===== config.mk =====
export PLATFORM = asap7
export DESIGN_NAME = xbee_tx_scheduler
export DESIGN_NICKNAME = d
export VERILOG_FILES = /design/src/rtl/xbee_tx_pkg.sv /design/src/rtl/rr_arbiter.sv /design/src/rtl/xbee_tx_scheduler.sv
export SDC_FILE = /design/constraint.sdc
export NUM_CORES = 1
export LEC_CHECK = 0
export ABC_AREA = 1
export BUFFER_PORTS_ARGS = -buffer_cell BUFx4_ASAP7_75t_R
export CAP_MARGIN = 10
export CELL_PAD_IN_SITES_DETAIL_PLACEMENT = 1
export CELL_PAD_IN_SITES_GLOBAL_PLACEMENT = 1
export CORE_ASPECT_RATIO = 0.8
export CORE_MARGIN = 1.2
export CORE_UTILIZATION = 50
export CORNER = TC
export DETAILED_ROUTE_END_ITERATION = 8
export PLACE_DENSITY = 0.93
export REMOVE_ABC_BUFFERS = 1
export SYNTH_ARGS = -nofsm -noshare
export SYNTH_HDL_FRONTEND = slang
export SYNTH_SLANG_ARGS = --single-unit

===== constraint.sdc =====
# times in ps, capacitances in fF
create_clock -name Clk -period 480 [get_ports Clk]
set_input_delay 24 -clock Clk [delete_from_list [all_inputs] [get_ports Clk]]
set_output_delay 24 -clock Clk [all_outputs]
set_load 2 [all_outputs]

===== src/rtl/xbee_tx_pkg.sv =====
// Shared definitions for the XBee transmit scheduler: FSM encodings and default timing constants.
package xbee_tx_pkg;

  typedef enum logic [2:0] {
    ST_IDLE     = 3'd0,
    ST_ARB      = 3'd1,
    ST_LAUNCH   = 3'd2,
    ST_EVLAUNCH = 3'd3,
    ST_WAIT     = 3'd4,
    ST_RELEASE  = 3'd5
  } state_t;

  localparam int DEF_TIMEOUT   = 1023;
  localparam int DEF_RX_PERIOD = 14;

endpackage


===== src/rtl/rr_arbiter.sv =====
// Combinational round-robin pick: first set request strictly after the pointer, wrapping around.
module rr_arbiter #(
  parameter int NREQ = 4,
  parameter int IDW  = $clog2(NREQ)
) (
  input  logic [NREQ-1:0] req,
  input  logic [IDW-1:0]  ptr,
  output logic [NREQ-1:0] onehot,
  output logic [IDW-1:0]  id,
  output logic            any
);

  always_comb begin
    int j;
    logic [IDW-1:0] jj;
    j      = 0;
    jj     = '0;
    onehot = '0;
    id     = ptr;
    any    = 1'b0;
    // the pointer itself is visited last, so the previous owner has lowest priority
    for (int i = 1; i <= NREQ; i++) begin
      j = int'(ptr) + i;
      if (j >= NREQ) j = j - NREQ;
      jj = IDW'(j);
      if (!any && req[jj]) begin
        any        = 1'b1;
        onehot[jj] = 1'b1;
        id         = jj;
      end
    end
  end

endmodule


===== src/rtl/xbee_tx_scheduler.sv =====
// Shares the XBee Tx frame controller between NREQ requesters; one ND or Eviction launch per frame,
// grant held until Done or watchdog abort, Rx_Window pulse every RX_PERIOD completed frames.
//
//   state    | meaning
//   IDLE     | no frame; waiting for evict or request
//   ARB      | round-robin pick among Req
//   LAUNCH   | grant registered, ND follows next cycle
//   EVLAUNCH | eviction frame, Eviction follows next cycle
//   WAIT     | frame in flight, watchdog running
//   RELEASE  | frame closed, pointer advanced
module xbee_tx_scheduler
  import xbee_tx_pkg::*;
#(
  parameter int NREQ      = 4,
  parameter int IDW       = $clog2(NREQ),
  parameter int TIMEOUT   = DEF_TIMEOUT,
  parameter int RX_PERIOD = DEF_RX_PERIOD
) (
  input  logic            Clk,
  input  logic            Reset,
  input  logic [NREQ-1:0] Req,
  input  logic            Evict_Req,
  input  logic            Done,
  output logic [NREQ-1:0] Grant,
  output logic [IDW-1:0]  Grant_Id,
  output logic            ND,
  output logic            Eviction,
  output logic            Busy,
  output logic            Timeout_Err,
  output logic            Rx_Window,
  output logic [7:0]      Frame_Cnt
);

  localparam int TW = $clog2(TIMEOUT + 1);
  localparam logic [TW-1:0] TIMER_LOAD = TW'(TIMEOUT);
  localparam logic [3:0]    RX_LAST    = 4'(RX_PERIOD - 1);
  localparam logic [IDW-1:0] PTR_INIT  = IDW'(NREQ - 1);

  state_t          state;
  logic [IDW-1:0]  ptr;
  logic [TW-1:0]   timer;
  logic            evict_pend;
  logic            evict_frame;
  logic [3:0]      rx_cnt;

  logic [NREQ-1:0] arb_onehot;
  logic [IDW-1:0]  arb_id;
  logic            arb_any;

  rr_arbiter #(
    .NREQ (NREQ),
    .IDW  (IDW)
  ) u_arb (
    .req    (Req),
    .ptr    (ptr),
    .onehot (arb_onehot),
    .id     (arb_id),
    .any    (arb_any)
  );

  always_ff @(posedge Clk or posedge Reset) begin
    if (Reset) begin
      state       <= ST_IDLE;
      ptr         <= PTR_INIT;
      timer       <= '0;
      evict_pend  <= 1'b0;
      evict_frame <= 1'b0;
      rx_cnt      <= '0;
      Grant       <= '0;
      Grant_Id    <= '0;
      ND          <= 1'b0;
      Eviction    <= 1'b0;
      Busy        <= 1'b0;
      Timeout_Err <= 1'b0;
      Rx_Window   <= 1'b0;
      Frame_Cnt   <= '0;
    end else begin
      ND          <= 1'b0;
      Eviction    <= 1'b0;
      Timeout_Err <= 1'b0;
      Rx_Window   <= 1'b0;

      // an eviction arriving mid-frame is parked until the next IDLE
      if (Evict_Req && state != ST_IDLE && state != ST_EVLAUNCH)
        evict_pend <= 1'b1;

      case (state)
        ST_IDLE: begin
          if (evict_pend || Evict_Req) begin
            state <= ST_EVLAUNCH;
            Busy  <= 1'b1;
          end else if (|Req) begin
            state <= ST_ARB;
            Busy  <= 1'b1;
          end
        end
        ST_ARB: begin
          if (arb_any) begin
            Grant       <= arb_onehot;
            Grant_Id    <= arb_id;
            evict_frame <= 1'b0;
            state       <= ST_LAUNCH;
          end else begin
            Busy  <= 1'b0;
            state <= ST_IDLE;
          end
        end
        ST_LAUNCH: begin
          ND    <= 1'b1;
          timer <= TIMER_LOAD;
          state <= ST_WAIT;
        end
        ST_EVLAUNCH: begin
          Eviction    <= 1'b1;
          Grant       <= '0;
          evict_pend  <= 1'b0;
          evict_frame <= 1'b1;
          timer       <= TIMER_LOAD;
          state       <= ST_WAIT;
        end
        ST_WAIT: begin
          // Done takes precedence over a coincident watchdog expiry
          if (Done) begin
            Grant     <= '0;
            Frame_Cnt <= Frame_Cnt + 8'd1;
            if (rx_cnt == RX_LAST) begin
              rx_cnt    <= '0;
              Rx_Window <= 1'b1;
            end else begin
              rx_cnt <= rx_cnt + 4'd1;
            end
            state <= ST_RELEASE;
          end else if (timer == '0) begin
            Grant       <= '0;
            Timeout_Err <= 1'b1;
            state       <= ST_RELEASE;
          end else begin
            timer <= timer - 1'b1;
          end
        end
        ST_RELEASE: begin
          if (!evict_frame)
            ptr <= Grant_Id;
          Busy  <= 1'b0;
          state <= ST_IDLE;
        end
        default: begin
          Grant <= '0;
          Busy  <= 1'b0;
          state <= ST_IDLE;
        end
      endcase
    end
  end

endmodule


After elaboration in Yosys (flattened, before gate mapping)
Cells that the tools add are included.
{"block": "totals", "register_bits": 40, "latchBits": 0, "ramBits": 0, "mem_bits_ro": 0, "out_inout_bits": 19, "word_cells": 149, "mem_count": 0}
{"block": "classes", "add_sub_neg": 11, "n_mul": 0, "div": 0, "magnitude_cmp": 12, "eq_ne": 13, "shifts": 0, "mux": 62, "n_bitwise": 6, "n_reduce_logical": 31}
{"operator": "$mux W4", "n": 8}
{"operator": "$mux W1", "n": 26}
{"operator": "$mux W10", "n": 2}
{"operator": "$pmux W10 S2", "n": 1}
{"operator": "$mux W2", "n": 9}
{"operator": "$lt A2 B3 Y1 const B", "n": 4}
{"operator": "$mux W3", "n": 4}
{"operator": "$or A4 B4 Y4", "n": 3}
{"operator": "$pmux W3 S4", "n": 1}
{"operator": "$pmux W4 S3", "n": 1}
{"operator": "$logic_not A10 Y1", "n": 1}
{"operator": "$reduce_and A2 Y1", "n": 5}
{"operator": "$sub A10 B1 Y10 const B", "n": 1}
{"operator": "$ge A3 B3 Y1 const B", "n": 3}
{"operator": "$logic_and A1 B1 Y1", "n": 9}
{"operator": "$reduce_and A3 Y1", "n": 3}
{"operator": "$add A8 B1 Y8 const B", "n": 1}
{"operator": "$bmux W1 S2", "n": 4}
{"operator": "$demux W1 S2", "n": 4}
{"operator": "$ge A2 B1 Y1 const B", "n": 4}
{"operator": "$ne A2 B2 Y1 const B", "n": 4}
{"operator": "$sub A2 B1 Y2 const B", "n": 4}
{"operator": "$add A2 B2 Y3 const B", "n": 2}
{"operator": "$eq A3 B2 Y1 const B", "n": 2}
{"operator": "20 further kinds", "n": 29}

Longest topological paths before layout
{"block": "depth", "word_depth": 17, "depth_mapped": 10}

Hierarchy
A second synthesis with hierarchy kept.
{"block": "unflattened", "cells_unflattened": 326, "area_unflattened_um2": 42.340}
{"mod": "xbee_tx_scheduler", "instances": 1, "cells_each": 249, "area_each_um2": 33.680, "seq_area_each_um2": 15.163}
{"mod": "rr_arbiter", "instances": 1, "cells_each": 77, "area_each_um2": 8.661, "seq_area_each_um2": 0.000}

Worst setup path before layout
No wires, ideal clock.
{"block": "synth_path", "path_type": "register to register", "startpoint": "reg state[1]", "endpoint": "reg Frame_Cnt[5]", "arrival_time_ps": 277.9, "required_time_ps": 461.0, "setup_slack_ps": 183.2, "stages_incl_launch_ff": 10, "period_less_slack_ps": 296.8, "path_cell_list": "DFFASRHQNx1 -> NAND2x1 -> OR3x1 -> BUFx3 -> NOR2x1 -> NAND2x1 -> NOR2x1 -> NAND2x1 -> NOR2x1 -> XOR2x2"}
{"block": "synth_via", "elab_chain_len": 2}
{"element": "start, declared", "line": "xbee_tx_scheduler.sv:39", "source": "state_t state;"}
{"element": "start signal, assigned", "line": "xbee_tx_scheduler.sv:63", "source": "state <= ST_IDLE;"}
{"element": "start signal, assigned", "line": "xbee_tx_scheduler.sv:90", "source": "state <= ST_EVLAUNCH;"}
{"element": "start signal, assigned", "line": "xbee_tx_scheduler.sv:93", "source": "state <= ST_ARB;"}
{"element": "$eq A3 B3 Y1", "line": "xbee_tx_scheduler.sv:87", "source": "case (state)"}
{"element": "$reduce_and A2 Y1 (no source line)"}
{"element": "end signal, assigned", "line": "xbee_tx_scheduler.sv:125", "source": "Frame_Cnt <= Frame_Cnt + 8'd1;"}
{"element": "end, declared", "line": "xbee_tx_scheduler.sv:31", "source": "output logic [7:0] Frame_Cnt"}
No other way between the ends.
A chain may end at the register's enable or synchronous reset.

Worst setup path after layout
{"block": "layout_path", "startpoint": "reg ptr[0]", "endpoint": "reg Grant[2]"}
{"block": "layout_via", "elab_chain_len": 17, "word_cells_on_any_way": 65}
{"element": "start, declared", "line": "xbee_tx_scheduler.sv:40", "source": "logic [IDW-1:0] ptr;"}
{"element": "start signal, assigned", "line": "xbee_tx_scheduler.sv:143", "source": "ptr <= Grant_Id;"}
{"element": "branches (longest 17 deep; another with $add A2 B1 Y3)"}
{"element": "end signal, assigned", "line": "xbee_tx_scheduler.sv:99", "source": "Grant <= arb_onehot;"}
{"element": "end, declared", "line": "xbee_tx_scheduler.sv:24", "source": "output logic [NREQ-1:0] Grant,"}
Parallel ways; which one is timed is not known. The select of a mux whose other input is x is not followed.

==> results by group <==
Global route
  – Overflow after GRT: 0
  – GR Util All Layers: 6.63%
  – Largest net degree at the start of global routing: 41
  – Vias in the first global route: 2260
  – First-pass GRT wire length: 1030 um

Min path
  – Hold crit path type: input port to flop

Logic synthesis
  – Flops & latches, synth: 40
  – Synth cell count leaders: INVx1, DFFASRHQNx1, NAND2x1, NOR2x1, OAI21x1
  – Sequential area share after synthesis: 42.1%
  – Async S/R FF share, synth: 100%
  – Most area-consuming cells after synthesis: DFFASRHQNx1, OAI21x1, NAND2x1
  – Largest area contributor in the netlist: DFFASRHQNx1
  – Count leader, synth: INVx1
  – Synth Cell Area: 36.0 um2
  – Mean post-synth cell area: 0.136 um2
  – Top FF cell, synth: DFFASRHQNx1
  – Yosys Warn Count: 1
  – Synth top area share: 42.1%
  – Synthesized instance count: 265
  – Synth unique cells: 29

STA
  – Setup violations, final: 0
  – RSZ-0062 raised after global routing: false
  – Hold Fails Final Rpt: 0
  – Fin Clk Skew: 5.49 ps
  – Worst-Margin Slew: 139 ps
  – TNS Setup: 0 ps
  – Slew HR: 56.7%
  – Fin crit share: 75.6%
  – Crit path time final: 363 ps
  – Final WS setup: 117 ps
  – Max Fclk: 2760 MHz
  – Max-slew violations: 0

Routing
  – Drt pass-1 iters: 3
  – DR iter-0 viols: 50
  – Post-DRT Antenna Nets: 0
  – Wirelength per Cell: 1.55 um
  – Drc violations: 0
  – Final WL: 606 um
  – Vias: 2321
  – Drt via density: 5.94

Clock tree
  – Clock buffer depth: 2
  – CTS Root Cell: BUFx2
  – TritonCTS clock tree: built
  – CTS sink cnt: 40
  – Clk pin slew, worst setup/hold paths: 40 ps
  – Clock Latency Late Sink: 56 ps
  – Post-CTS Hold Buffers: 1
  – Number of H-tree levels: 2
  – Post-CTS sizing: 0
  – Num CTS Buffers: 5
  – # Post-CTS Setup Buffers: 0

Cells and area
  – Antenna cells: 0
  – Area growth syn-to-layout: 18.1%
  – Final nets: 344
  – Layout cell share with drive strength beyond 1: 22.8%
  – Filler instances: 533

Pwr
  – Cell Pwr Density: 12300 nW/um2
  – Maximum VDD drop: 0.00328 V
  – Leak: 29.3 nW

Die
  – Cell Rows: 27
  – Die Area: 119 um2
  – Die height: 9.99 um
  – Core area: 68.5 um2
  – Initial Util: 52.5%
  – Die X: 11.9 um
  – I/O pin count: 27

Worst setup path
  – Crit Path Class: flop to flop
  – CP Cell Sequence: INVx2 > AND2x2 > OAI21x1 > OAI21x1 > INVx1 > NAND3x2 > OAI21x1 > NAND2x1 > NAND2x1
  – Crit start category: flop
  – Slowest stage cell on the critical path: DFFASRHQNx1
  – CP arrival: 401 ps
  – Critical Path RT: 518 ps
  – CP Max Fanout: 15
  – Critical path capture point type: flop
  – Max incr delay on CP: 124 ps
  – Reg2reg setup slack: 117 ps
  – Top cell by count, worst path: OAI21x1

Place
  – Post-Place Worst Slack: 121 ps
  – Final HPWL DP: 486 um
  – Routability cong.: 0.515
  – Port-buffer cells: 26

Flow run
  – Max-cap violations: 0

Outcome
  – Status: finished, final reports clean
routing by layer:
layer | vias to the layer above | track usage [%] | routed length (um)
M3 | 80 | 12.7 | 283
M5 | 0 | 1.37 | 12
M7 | - | 0 | 0
M4 | 16 | 2.44 | 50
M1 | 932 | - | -
M6 | 0 | 0 | 0
M2 | 1293 | 16.0 | 259
power breakdown:
part           switching (mW)  leakage (nW)  internal, mW
clock network          0.0347         0.784        0.0198
registers              0.0313          7.02         0.131
logic                   0.179          21.5         0.126
total                   0.245          29.3         0.277
sequential cells by signal, indices dropped and copies added (netlist names):
signal	cells
timer	10
ptr	2
Timeout_Err	1
Eviction	1
evict_pend	1
state	3
Busy	1
Grant	4
rx_cnt	4
Frame_Cnt	8
Rx_Window	1
ND	1
Grant_Id	2
evict_frame	1
layout by cell type, fill, tap and decap left out, types with 3 or more instances in the layout:
| master | count |
|---|---|
| TIEHIx1 | 40 |
| NAND2x1 | 31 |
| AO21x1 | 12 |
| NAND2x2 | 3 |
| NOR2x1 | 31 |
| AND3x1 | 10 |
| AND2x2 | 13 |
| NAND3x1 | 3 |
| BUFx2 | 6 |
| OR3x1 | 4 |
| OA21x2 | 4 |
| INVx1 | 45 |
| XOR2x2 | 10 |
| DFFASRHQNx1 | 40 |
| OAI21x1 | 24 |
| BUFx4 | 26 |
| AOI21x1 | 14 |
metrics by stage:
stage	area (um2)	instances	hold slack, ps	utilization (%)	total power, mW
floorplan	37.3	301	52.9	-	0.416
global placement	41.7	382	56.2	60.9	0.466
detailed placement	41.7	382	56.8	60.9	0.472
CTS	42.5	391	12.1	62.0	0.526
global route	42.5	391	8.37	62.0	0.546
finish	42.5	391	11.6	62.0	0.521
final timing paths:
path	from	to	cells past startpoint
max	ptr[0]	Grant[2]	9
min	Evict_Req	state[1]	4
max reg2reg	ptr[0]	Grant[2]	9
min reg2reg	evict_frame	evict_frame	1
max in group asynchronous	Reset	ptr[0]	4
min in group asynchronous	Reset	Rx_Window	4
worst max-delay path: cells and delay by family, from the launching register on:
| kind | cells | cell delay, ps |
|---|---|---|
| flops | 1 | 124 |
| buf+inv | 2 | 62 |
| simple gates | 4 | 84 |
| compound gates | 3 | 71 |
logic make-up after synthesis:
group                  Yosys count  synth area share, %
AND/OR/NAND/NOR                104                 27.8
AO/OA/AOI/OAI                   58                 17.8
buffers and inverters           50                 6.77
flip-flops                      40                 42.1
XOR/XNOR                        12                 5.35
other                            1                0.122
layout make-up:
type / count / area [um2] / area share (%)
tap: 54 / 1.57 / 3.70
sequential: 40 / 15.2 / 35.7
multi-input combinational: 174 / 18.3 / 43.2
timing repair buffer: 28 / 2.87 / 6.76
clock buffer: 6 / 0.539 / 1.27
tie: 40 / 1.75 / 4.12
clock inverter: 2 / 0.175 / 0.412
inverter: 47 / 2.08 / 4.91
(Power assumes the default switching activity.)
